`src/rtl/pll_lock_supervisor.sv`:
```
// rtl/pll_lock_supervisor.sv - PLL lock supervisor generating a filtered, held reset for clock_in logic
module pll_lock_supervisor #(
  parameter int LOCK_WAIT     = 16000,
  parameter int GLITCH_FILTER = 4,
  parameter int RESET_HOLD    = 8
) (
  input  logic       clock_in,
  input  logic       resetn,
  input  logic       locked,
  input  logic       sw_reset,
  input  logic       clear_cnt,
  output logic       rst_out_n,
  output logic       ready,
  output logic [7:0] lock_loss_cnt,
  output logic [1:0] status
);

  // Stable counter runs 0..LOCK_WAIT-1, hold counter 0..RESET_HOLD-1.
  // Filter counter is one bit wider than strictly needed so that the
  // incremented value can reach GLITCH_FILTER without wrapping.
  localparam int STAB_W = (LOCK_WAIT > 1) ? $clog2(LOCK_WAIT) : 1;
  localparam int FILT_W = $clog2(GLITCH_FILTER + 1);
  localparam int HOLD_W = (RESET_HOLD > 1) ? $clog2(RESET_HOLD) : 1;

  localparam logic [STAB_W-1:0] STAB_LAST = STAB_W'(LOCK_WAIT - 1);
  localparam logic [FILT_W-1:0] FILT_TRIP = FILT_W'(GLITCH_FILTER);
  localparam logic [HOLD_W-1:0] HOLD_LAST = HOLD_W'(RESET_HOLD - 1);

  typedef enum logic [1:0] {
    ST_WAIT_LOCK = 2'd0,
    ST_STABILIZE = 2'd1,
    ST_RUN       = 2'd2,
    ST_LOST      = 2'd3
  } state_t;

  state_t              state_q;
  state_t              state_d;
  logic                sync_q1;
  logic                locked_s;
  logic [STAB_W-1:0]   stab_q;
  logic [STAB_W-1:0]   stab_d;
  logic [FILT_W-1:0]   filt_q;
  logic [FILT_W-1:0]   filt_d;
  logic [FILT_W-1:0]   filt_inc;
  logic [HOLD_W-1:0]   hold_q;
  logic [HOLD_W-1:0]   hold_d;
  logic                loss_inc;
  logic                rst_q;
  logic                ready_q;
  logic [7:0]          loss_cnt_q;

  // Two-flop synchroniser; locked_s is the only view of locked used anywhere.
  always_ff @(posedge clock_in or negedge resetn) begin
    if (!resetn) begin
      sync_q1  <= 1'b0;
      locked_s <= 1'b0;
    end else begin
      sync_q1  <= locked;
      locked_s <= sync_q1;
    end
  end

  // State and counter registers.
  always_ff @(posedge clock_in or negedge resetn) begin
    if (!resetn) begin
      state_q <= ST_WAIT_LOCK;
      stab_q  <= '0;
      filt_q  <= '0;
      hold_q  <= '0;
    end else begin
      state_q <= state_d;
      stab_q  <= stab_d;
      filt_q  <= filt_d;
      hold_q  <= hold_d;
    end
  end

  // Next-state logic: qualify lock, filter glitches in RUN, hold in LOST.
  always_comb begin
    state_d  = state_q;
    stab_d   = stab_q;
    filt_d   = filt_q;
    hold_d   = hold_q;
    loss_inc = 1'b0;
    filt_inc = filt_q + 1'b1;
    case (state_q)
      ST_WAIT_LOCK: begin
        stab_d = '0;
        filt_d = '0;
        hold_d = '0;
        if (locked_s) begin
          state_d = ST_STABILIZE;
        end
      end
      ST_STABILIZE: begin
        if (!locked_s) begin
          state_d = ST_WAIT_LOCK;
          stab_d  = '0;
        end else if (stab_q == STAB_LAST) begin
          state_d = ST_RUN;
          stab_d  = '0;
          filt_d  = '0;
        end else begin
          stab_d = stab_q + 1'b1;
        end
      end
      ST_RUN: begin
        if (!locked_s) begin
          if (filt_inc == FILT_TRIP) begin
            // Filtered loss: counted even if sw_reset arrives on the same edge.
            loss_inc = 1'b1;
            state_d  = ST_LOST;
            filt_d   = '0;
            hold_d   = '0;
          end else begin
            filt_d = filt_inc;
          end
        end else begin
          filt_d = '0;
        end
        if (sw_reset) begin
          state_d = ST_LOST;
          filt_d  = '0;
          hold_d  = '0;
        end
      end
      ST_LOST: begin
        // locked_s is deliberately ignored while the hold time runs out.
        if (hold_q == HOLD_LAST) begin
          state_d = ST_WAIT_LOCK;
          hold_d  = '0;
        end else begin
          hold_d = hold_q + 1'b1;
        end
      end
      default: begin
        state_d = ST_WAIT_LOCK;
      end
    endcase
  end

  // Reset-out and ready flops track entry to and exit from RUN with no decode after the flop.
  always_ff @(posedge clock_in or negedge resetn) begin
    if (!resetn) begin
      rst_q   <= 1'b0;
      ready_q <= 1'b0;
    end else begin
      rst_q   <= (state_d == ST_RUN);
      ready_q <= (state_d == ST_RUN);
    end
  end

  // Saturating lock-loss counter; clear wins over a simultaneous increment.
  always_ff @(posedge clock_in or negedge resetn) begin
    if (!resetn) begin
      loss_cnt_q <= 8'd0;
    end else if (clear_cnt) begin
      loss_cnt_q <= 8'd0;
    end else if (loss_inc && (loss_cnt_q != 8'hFF)) begin
      loss_cnt_q <= loss_cnt_q + 8'd1;
    end
  end

  assign rst_out_n     = rst_q;
  assign ready         = ready_q;
  assign lock_loss_cnt = loss_cnt_q;
  assign status        = state_q;

endmodule

```
`config.mk`:
```
export PLATFORM = ihp-sg13g2
export DESIGN_NAME = pll_lock_supervisor
export DESIGN_NICKNAME = d
export VERILOG_FILES = /design/src/rtl/pll_lock_supervisor.sv
export SDC_FILE = /design/constraint.sdc
export NUM_CORES = 1
export LEC_CHECK = 0
export ABC_AREA = 1
export ABC_CLOCK_PERIOD_IN_PS = 1000
export BUFFER_PORTS_ARGS = -buffer_cell sg13g2_buf_2
export CAP_MARGIN = 25
export CORE_UTILIZATION = 52
export DETAILED_ROUTE_END_ITERATION = 6
export GPL_TIMING_DRIVEN = 0
export PLACE_DENSITY = 0.8
export RECOVER_POWER = 25
export SYNTH_ARGS = -nofsm -noshare
export SYNTH_HDL_FRONTEND = slang
export SYNTH_SLANG_ARGS = --single-unit
```
`constraint.sdc`:
```
create_clock -name clock_in -period 1 [get_ports clock_in]
set_input_delay 0.1 -clock clock_in [delete_from_list [all_inputs] [get_ports clock_in]]
set_output_delay 0.1 -clock clock_in [all_outputs]
set_load 0.005 [all_outputs]
```
==> impl_metrics.csv, run 1 <==
group,metric,value,unit
yosys,mappedNetlistArea,2940,um2
sta,hold_viol,0,
placement,placed_cell_area,3160,um2
hold_path,hold_depth,2,
critical_path,cp_max_fo,3,
sta,maxSlewViolCount,0,
finish,nFillCells,247,
sta,period_share,1.17,
sta,maxSlewHeadroom,0.907,
grt,metal3_usage,0.0890,
detailed_routing,wl,5.54,mm
sta,rsz0062_at_grt,"true",
cts,cts_root_buf,"buf_4",
yosys,ys_top_cells_by_area,"dfrbpq_1, inv_1, a21oi_1",
yosys,synth_top_area_cell,"dfrbpq_1",
yosys,yosys_warnings,1,
cts,cts.path.max_buffers,2,
sta,tightest_slew,0.234,ns
die,start_util,0.547,
critical_path,r2r_end,"filt_q[1]$_DFFE_PN0P_",
sta,whs,0.0537,ns
sta,layout_min_cycle_time,1.17,ns
critical_path,worstSetupPathType,"reg -> reg",
yosys,synth-seq-area-share,0.550,
sta,drv_fanout,0,
yosys,avgSynthCellArea,15.3,um2
grt,antenna_found_initial,0,
detailed_routing,drt_pass1_iterations,4,
pwr,power.density,714,nW/um2
grt,grt_use_total,0.0599,
finish,drive_gt1_frac,0.300,
cts,path_clk_slew,0.04,ns
cts,cts_tree,"built",
run_status,status,"complete, but fails checks",
critical_path,r2r_setup_slack,-0.17,ns
grt,grt_max_degree,9,
die,ios,17,
yosys,synth_seq_cells,33,
sta,fin_tns_setup,-1.61,ns
detailed_routing,vias,1490,
die,core_area,5380,um2
grt,grt_pass1_vias,1433,
flow_run,drv_cap,0,
detailed_routing,dr.first_iter.drc_count,55,
die,die_area,12100,um2
finish,final_nets,273,
critical_path,cpPeakStageDelay,0.20,ns
die,rows,19,
placement,hpwl,3.28,mm
run_status,violations,"setup timing",
grt,grt_use_metal2,0.160,
critical_path,cp-start-kind,"flip-flop",
critical_path,path_cells,"nand2_2, nor2b_2, nand3_1, inv_1, nand2_2, o21ai_1, inv_2, nor2_2, nor2_1, nor2_1",
cts,htreeDepth,3,
finish,syn2layout_area_growth,27.0,%
detailed_routing,route.metal4.wl,198,um
sta,clock_skew,0.00823,ns
finish,final_cells,273,
hold_path,hold_class,"in -> reg",
placement,place_inst,215,
detailed_routing,wl_metal2,3.21,mm
detailed_routing,drc,0,
yosys,syn_nets,197,
placement,port_buffers,16,
grt,top_usage_layer,"Metal2",
cts,cts_sinks,33,
grt,grt_pass1_wl,8.20,mm
hold_path,worstHoldStart,"clear_cnt",
finish,final_cell_area,3740,um2
placement,post-place-ws,-0.310,ns
hold_path,hold_path_end,"lock_loss_cnt[7]$_DFFE_PN0P_",
detailed_routing,ant_nets,0,
pwr,leakage,127,nW
critical_path,arrival,1.27,ns
sta,fmax,852,MHz
finish,num_antenna_cells,0,
cts,cts_buffers,9,
die,die_x,110,um
critical_path,crit_required,1.10,ns
detailed_routing,dr_wl_metal3,2.12,mm
grt,use_metal4,0,
finish,final_core_util,0.695,
critical_path,r2r_start,"stab_q[3]$_DFFE_PN0P_",
yosys,synth_top_area_share,0.550,
pwr,vdd_ir_drop_max,4910,uV
die,fp.dieH,110,um
pwr,p_total,2.67,mW
placement,finalWeightedCongestion,0.453,
critical_path,crit_path_end_kind,"flip-flop",
yosys,synth.distinct_cells,24,
die,n_tap_cell,0,
grt,overflow,0,
cts,clkLatencyLatePin,0.22,ns
detailed_routing,wl_per_cell,20.3,um
detailed_routing,viasPerCell,5.46,
sta,worst_slack,-0.174,ns
yosys,netlist_instances,192,
yosys,synth-main-ff-cell,"dfrbpq_1",
sta,setup_viol,19,
critical_path,worst_r2r_path_depth,10,
critical_path,cpMaxStageDelayCell,"dfrbpq_1",
worst max path at each step:
stage                          startpoint                      endpoint  cells past startpoint
CTS                 stab_q[2]$_DFFE_PN0P_        stab_q[12]$_DFFE_PN0P_                      8
finish              stab_q[3]$_DFFE_PN0P_         filt_q[1]$_DFFE_PN0P_                     10
global placement    stab_q[1]$_DFFE_PN0P_        stab_q[12]$_DFFE_PN0P_                      8
global route        stab_q[4]$_DFFE_PN0P_         filt_q[1]$_DFFE_PN0P_                     10
detailed placement    status[1]$_DFF_PN0_  lock_loss_cnt[6]$_DFFE_PN0P_                     10
floorplan           stab_q[1]$_DFFE_PN0P_        stab_q[13]$_DFFE_PN0P_                      9
state kept, by name, summed over array words and instances (netlist names):
name,cells
status,2
filt_q,3
hold_q,3
locked_s,1
stab_q,14
lock_loss_cnt,8
ready,1
sync_q1,1
routing by layer:
metal | part of all wire | up-vias
Metal5 | 0.0013 | -
Metal1 | - | 801
Metal2 | 0.58 | 636
Metal4 | 0.036 | 3
Metal3 | 0.38 | 50
logic make-up after synthesis:
kind of cell	Yosys count	share of synthesized area
buffers and inverters	38	0.0771
XOR/XNOR	1	0.00494
AO/OA/AOI/OAI	41	0.132
AND/OR/NAND/NOR	79	0.236
flip-flops	33	0.550
cell usage after synthesis (2+ instances only):
library cell	instances
dfrbpq_1	33
inv_1	32
a21oi_1	19
nor2_1	19
o21ai_1	19
nand2_1	18
nand3_1	13
nand2_2	9
nor2_2	6
inv_2	3
nand4_1	3
a21oi_2	2
and2_1	2
nand2b_1	2
nor2b_1	2
nor3_1	2
power breakdown:
part | switching, mW | internal, mW
Clock | 0.332 | 0.350
Sequential | 0.0160 | 1.83
Combinational | 0.0954 | 0.0456
final cells by class:
type                            count  area (um2)  share of cell area
Clock buffer                        9         131              0.0350
Multi-Input combinational cell    121        1160               0.312
Inverter                           35         210              0.0563
Timing Repair Buffer               66         541               0.145
Buffer                              2        21.8             0.00583
Clock inverter                      7        38.1              0.0102
Sequential cell                    33        1630               0.436
repair_timing:
action / 4_1_cts / 5_1_grt
resized for setup: 14 / 15
setup buffers: 32 / 17
hold endpoints to repair: 1 / 0
hold buffers: 1 / 0
pin swaps: 14 / 16
setup endpoints to repair: 31 / 29
worst max-delay path, delay by kind of cell, from the launching register on:
kind | cells | cell delay, ns
compound gates | 1 | 0.13
buf+inv | 2 | 0.16
flops | 1 | 0.20
simple gates | 7 | 0.58
cell usage in the layout, fill, tap and decap left out, drive strengths merged:
| cell type | netlist | final |
|---|---|---|
| nand2b | 2 | 2 |
| nor3 | 3 | 3 |
| dlygate4sd3 | 0 | 1 |
| and2 | 2 | 2 |
| nand3 | 13 | 13 |
| a21oi | 21 | 21 |
| o21ai | 19 | 19 |
| nor2b | 3 | 3 |
| dfrbpq | 33 | 33 |
| buf | 3 | 76 |
| nor4 | 1 | 1 |
| xnor2 | 1 | 1 |
| nor2 | 25 | 25 |
| nand4 | 3 | 3 |
| inv | 35 | 42 |
| a221oi | 1 | 1 |
| nand2 | 27 | 27 |
Note: power is estimated with default switching activity, not from simulation.
==> inputs of run 2 (changes only) <==
--- a/config.mk
+++ b/config.mk
@@ -9,10 +9,10 @@
 export ABC_CLOCK_PERIOD_IN_PS = 1000
 export BUFFER_PORTS_ARGS = -buffer_cell sg13g2_buf_2
 export CAP_MARGIN = 25
-export CORE_UTILIZATION = 52
+export CORE_UTILIZATION = 40
 export DETAILED_ROUTE_END_ITERATION = 6
 export GPL_TIMING_DRIVEN = 0
-export PLACE_DENSITY = 0.8
+export PLACE_DENSITY = 0.64
 export RECOVER_POWER = 25
 export SYNTH_ARGS = -nofsm -noshare
 export SYNTH_HDL_FRONTEND = slang
==> impl_metrics.csv, run 2 (synthesis gave the netlist of run 1 again) <==
group,metric,value,unit
run_status,status,"complete, but fails checks",
run_status,violations,"setup timing",
detailed_routing,drt_pass1_iterations,4,
pwr,power.density,705,nW/um2
die,ios,17,
detailed_routing,wl,5.27,mm
detailed_routing,ant_nets,0,
critical_path,crit_required,1.09,ns
placement,port_buffers,16,
die,core_area,7110,um2
critical_path,cpMaxStageDelayCell,"dfrbpq_1",
die,die_x,121,um
finish,final_core_util,0.536,
placement,hpwl,3.27,mm
placement,post-place-ws,-0.284,ns
detailed_routing,wl_per_cell,19.1,um
critical_path,arrival,1.22,ns
grt,grt_pass1_vias,1456,
sta,layout_min_cycle_time,1.13,ns
grt,grt_max_degree,9,
hold_path,worstHoldStart,"clear_cnt",
finish,largest_register,"stab_q",
finish,nFillCells,410,
cts,cts.path.max_buffers,2,
hold_path,hold_path_end,"lock_loss_cnt[7]$_DFFE_PN0P_",
grt,grt_use_total,0.0519,
grt,grt_pass1_wl,8.20,mm
sta,period_share,1.13,
sta,setup_viol,18,
sta,drv_fanout,0,
cts,cts_tree,"built",
critical_path,r2r_start,"stab_q[3]$_DFFE_PN0P_",
sta,maxSlewHeadroom,0.897,
cts,clkLatencyLatePin,0.22,ns
critical_path,r2r_setup_slack,-0.13,ns
finish,final_nets,276,
die,rows,22,
critical_path,crit_path_end_kind,"flip-flop",
sta,rsz0062_at_grt,"true",
finish,largest_register_ffs,14,
sta,worst_slack,-0.128,ns
finish,final_common_cell,"buf_1",
critical_path,cpPeakStageDelay,0.20,ns
critical_path,worstSetupPathType,"reg -> reg",
finish,syn2layout_area_growth,29.5,%
cts,cts_sinks,33,
detailed_routing,viasPerCell,5.39,
critical_path,worst_r2r_path_depth,9,
critical_path,path_cells,"nand2_2, nor2b_2, nand3_1, inv_1, nand2_2, buf_1, buf_1, o21ai_1, nor2b_1",
critical_path,cp_max_fo,3,
pwr,vdd_ir_drop_max,4580,uV
detailed_routing,drc,0,
hold_path,hold_depth,2,
detailed_routing,dr.first_iter.drc_count,83,
sta,clock_skew,0.00556,ns
die,n_tap_cell,0,
sta,fmax,886,MHz
finish,drive_gt1_frac,0.333,
die,start_util,0.414,
hold_path,hold_class,"in -> reg",
pwr,leakage,225,nW
die,die_area,14600,um2
placement,finalWeightedCongestion,0.447,
finish,num_antenna_cells,0,
finish,layout_common_cells,"buf_1, inv_1, dfrbpq_1, buf_2, o21ai_1",
sta,whs,0.0489,ns
critical_path,cp-start-kind,"flip-flop",
detailed_routing,vias,1489,
flow_run,drv_cap,0,
critical_path,r2r_end,"ready$_DFF_PN0_",
cts,path_clk_slew,0.04,ns
sta,hold_viol,0,
finish,multi_input_area,1190,um2
cts,cts_root_buf,"buf_4",
sta,tightest_slew,0.257,ns
sta,maxSlewViolCount,0,
grt,overflow,0,
die,fp.dieH,121,um
cts,htreeDepth,3,
finish,register_area,1630,um2
grt,antenna_found_initial,0,
cts,cts_buffers,9,
==> run 2: changes by cell type in the layout (fill, tap and decap cells not counted), sizes merged <==
cell | before | now
buf | 76 | 79
==> run 2: per-layer routing <==
| layer | GRT usage | wire length, um |
|---|---|---|
| Metal2 | 0.131 | 3000 |
| Metal3 | 0.0824 | 2200 |
| Metal4 | 0 | 73 |
| Metal5 | 0 | 0 |
==> run 2: worst max-delay path by stage <==
stage                               start                endpoint  slack (ns)  cells after the start
finish              stab_q[3]$_DFFE_PN0P_         ready$_DFF_PN0_       -0.13                      9
detailed placement    status[1]$_DFF_PN0_  stab_q[13]$_DFFE_PN0P_       -0.28                     11
global placement    stab_q[1]$_DFFE_PN0P_  stab_q[12]$_DFFE_PN0P_       -0.19                      8
floorplan           stab_q[1]$_DFFE_PN0P_  stab_q[13]$_DFFE_PN0P_       -0.06                      9
CTS                 stab_q[2]$_DFFE_PN0P_  stab_q[12]$_DFFE_PN0P_       -0.12                      8
global route        stab_q[0]$_DFFE_PN0P_  stab_q[13]$_DFFE_PN0P_       -0.27                      8
==> run 2: critical path, delay by kind of cell, from the launching register on <==
family / cells / cell delay (ns)
flops: 1 / 0.20
simple gates: 5 / 0.45
compound gates: 1 / 0.10
buf+inv: 3 / 0.26
==> run 2: cell type report <==
type,instances,area share
inverter,35,0.0552
clock inverter,7,0.0100
multi-input combinational,121,0.312
clock buffer,9,0.0343
buffer,2,0.00571
timing repair buffer,69,0.154
sequential,33,0.429
==> run 2: repair_timing <==
item | 4_1_cts | 5_1_grt
pin swaps | 12 | 15
setup buffers | 29 | 22
gates cloned | 0 | 0
resized for setup | 14 | 27
hold endpoints to repair | 1 | 0
endpoints found under the setup margin | 31 | 27
hold buffers | 1 | 0
==> run 2: power breakdown <==
group | internal (mW) | switching [mW]
Combinational | 0.0574 | 0.0975
Clock | 0.350 | 0.336
Sequential | 1.83 | 0.0155
Total | 2.24 | 0.449
==> run 2: metrics by stage <==
step	instance area [um2]	setup TNS [ns]	std cells	power (mW)
floorplan	2970	-0.264	192	1.93
global placement	3110	-2.42	208	1.98
detailed placement	3160	-5.39	215	1.98
CTS	3590	-0.779	259	2.68
global route	3810	-3.37	276	2.79
finish	3810	-1.07	276	2.69
==> inputs of run 3 (changes only) <==
--- a/config.mk
+++ b/config.mk
@@ -7,7 +7,7 @@
 export LEC_CHECK = 0
 export ABC_AREA = 1
 export ABC_CLOCK_PERIOD_IN_PS = 1000
-export BUFFER_PORTS_ARGS = -buffer_cell sg13g2_buf_2
+export BUFFER_PORTS_ARGS = -buffer_cell sg13g2_buf_4
 export CAP_MARGIN = 25
 export CORE_UTILIZATION = 40
 export DETAILED_ROUTE_END_ITERATION = 6
==> impl_metrics.csv, run 3 (synthesis gave the netlist of run 1 again) <==
group,metric,value,unit
pwr,leakage,223,nW
finish,num_antenna_cells,0,
die,fp.dieH,121,um
finish,syn2layout_area_growth,30.5,%
die,rows,22,
critical_path,path_buf_inv,2,
detailed_routing,viasPerCell,5.37,
die,start_util,0.414,
critical_path,cp-start-kind,"flip-flop",
finish,final_common_cell,"buf_1",
placement,hpwl,3.28,mm
cts,cts_root_buf,"buf_4",
finish,final_nets,265,
cts,cts_sinks,33,
die,die_area,14600,um2
critical_path,crit_end,"filt_q[1]$_DFFE_PN0P_",
cts,cts_tree,"built",
critical_path,crit_path_end_kind,"flip-flop",
finish,largest_register_ffs,14,
detailed_routing,wl_metal2,2.79,mm
sta,period_share,1.10,
critical_path,arrival,1.21,ns
sta,setup_viol,18,
critical_path,cpPeakStageDelay,0.20,ns
finish,final_core_util,0.540,
cts,clkLatencyLatePin,0.23,ns
run_status,status,"complete, but fails checks",
critical_path,crit_required,1.11,ns
sta,rsz0062_at_grt,"true",
detailed_routing,drt_pass1_iterations,4,
grt,overflow,0,
sta,hold_viol,0,
sta,tightest_slew,0.248,ns
grt,grt_max_degree,9,
critical_path,r2r_end,"filt_q[1]$_DFFE_PN0P_",
placement,finalWeightedCongestion,0.447,
pwr,vdd_ir_drop_max,4400,uV
grt,grt_use_total,0.0513,
sta,fmax,911,MHz
cts,cts.path.max_buffers,2,
critical_path,r2r_start,"stab_q[4]$_DFFE_PN0P_",
pwr,power.density,700,nW/um2
finish,final_cell_area,3840,um2
grt,antenna_found_initial,0,
sta,maxSlewHeadroom,0.901,
sta,maxSlewViolCount,0,
critical_path,cp_top_family,"simple AND/OR/NAND/NOR gates",
critical_path,worstSetupPathType,"reg -> reg",
critical_path,cp.depth,10,
die,core_area,7110,um2
detailed_routing,wl_per_cell,19.1,um
hold_path,hold_class,"in -> reg",
finish,drive_gt1_frac,0.347,
critical_path,worst_r2r_path_depth,10,
critical_path,cpMaxStageDelayCell,"dfrbpq_2",
detailed_routing,ant_nets,0,
cts,htreeDepth,3,
run_status,violations,"setup timing",
detailed_routing,dr_wl_metal3,2.22,mm
finish,largest_register,"stab_q",
sta,clock_skew,0.00544,ns
critical_path,crit_path_frequent_cell,"nor2_2",
critical_path,startpoint,"stab_q[4]$_DFFE_PN0P_",
die,die_x,121,um
die,n_tap_cell,0,
sta,worst_slack,-0.0976,ns
grt,grt_pass1_vias,1432,
cts,path_clk_slew,0.04,ns
detailed_routing,dr.first_iter.drc_count,63,
finish,layout_common_cells,"buf_1, inv_1, buf_4, dfrbpq_1, o21ai_1",
critical_path,path_cells,"nand2_2, nor2b_2, nand3_1, inv_1, nand2_2, o21ai_1, inv_1, nor2_2, nor2_2, nor2_2",
critical_path,r2r_setup_slack,-0.1,ns
flow_run,drv_cap,0,
detailed_routing,wl,5.07,mm
grt,grt_pass1_wl,7.98,mm
critical_path,cp_max_fo,3,
placement,port_buffers,16,
sta,layout_min_cycle_time,1.10,ns
cts,cts_buffers,9,
die,ios,17,
sta,drv_fanout,0,
placement,placed_cell_area,3250,um2
detailed_routing,route.metal4.wl,60,um
detailed_routing,vias,1424,
sta,whs,0.134,ns
detailed_routing,drc,0,
-- run 3: final cells by class --
cell class / instances / area, um2
inverter: 35 / 212
timing repair buffer: 58 / 599
clock buffer: 9 / 131
multi-input combinational: 121 / 1200
buffer: 2 / 21.8
clock inverter: 7 / 38.1
fill: 409 / 3270
sequential: 33 / 1630
-- run 3: power breakdown --
group	switching (mW)	internal (mW)
combinational	0.0971	0.0608
sequential	0.0161	1.83
clock	0.335	0.350
total	0.449	2.24
-- run 3: through the flow --
step / setup TNS, ns / setup slack (ns) / instances / total power [mW]
3_5_place_dp: -6.11 / -0.324 / 215 / 1.99
3_3_place_gp: -2.48 / -0.189 / 208 / 1.99
6_report: -1.02 / -0.0976 / 265 / 2.69
2_1_floorplan: -0.264 / -0.0577 / 192 / 1.93
4_1_cts: -0.886 / -0.135 / 254 / 2.69
5_1_grt: -2.67 / -0.196 / 265 / 2.79
-- run 3: per-layer routing --
metal,track usage,vias to the layer above,part of all wire
Metal3,0.0807,12,0.44
Metal2,0.130,622,0.55
Metal1,-,790,-
Metal5,0,-,0
Metal4,0,0,0.012
-- run 3: worst min-delay path by stage --
stage,startpoint,to,depth (start not counted)
5_1_grt,sw_reset,filt_q[0]$_DFFE_PN0P_,4
3_5_place_dp,sync_q1$_DFF_PN0_,locked_s$_DFF_PN0_,0
3_3_place_gp,sync_q1$_DFF_PN0_,locked_s$_DFF_PN0_,0
4_1_cts,clear_cnt,lock_loss_cnt[7]$_DFFE_PN0P_,2
6_report,sw_reset,filt_q[0]$_DFFE_PN0P_,4
2_1_floorplan,locked,sync_q1$_DFF_PN0_,0
-- run 3: what timing repair did --
item / CTS / global route
endpoints found under the hold margin: 1 / 1
hold buffers: 1 / 1
gates resized for setup: 16 / 28
endpoints found under the setup margin: 31 / 26
setup buffers: 23 / 13
pin swaps: 16 / 16
-- run 3: worst min-delay path, cell delays in order --
cell,delay (ns)
buf_4,0.07
nor3_1,0.05
inv_1,0.05
a21oi_2,0.05
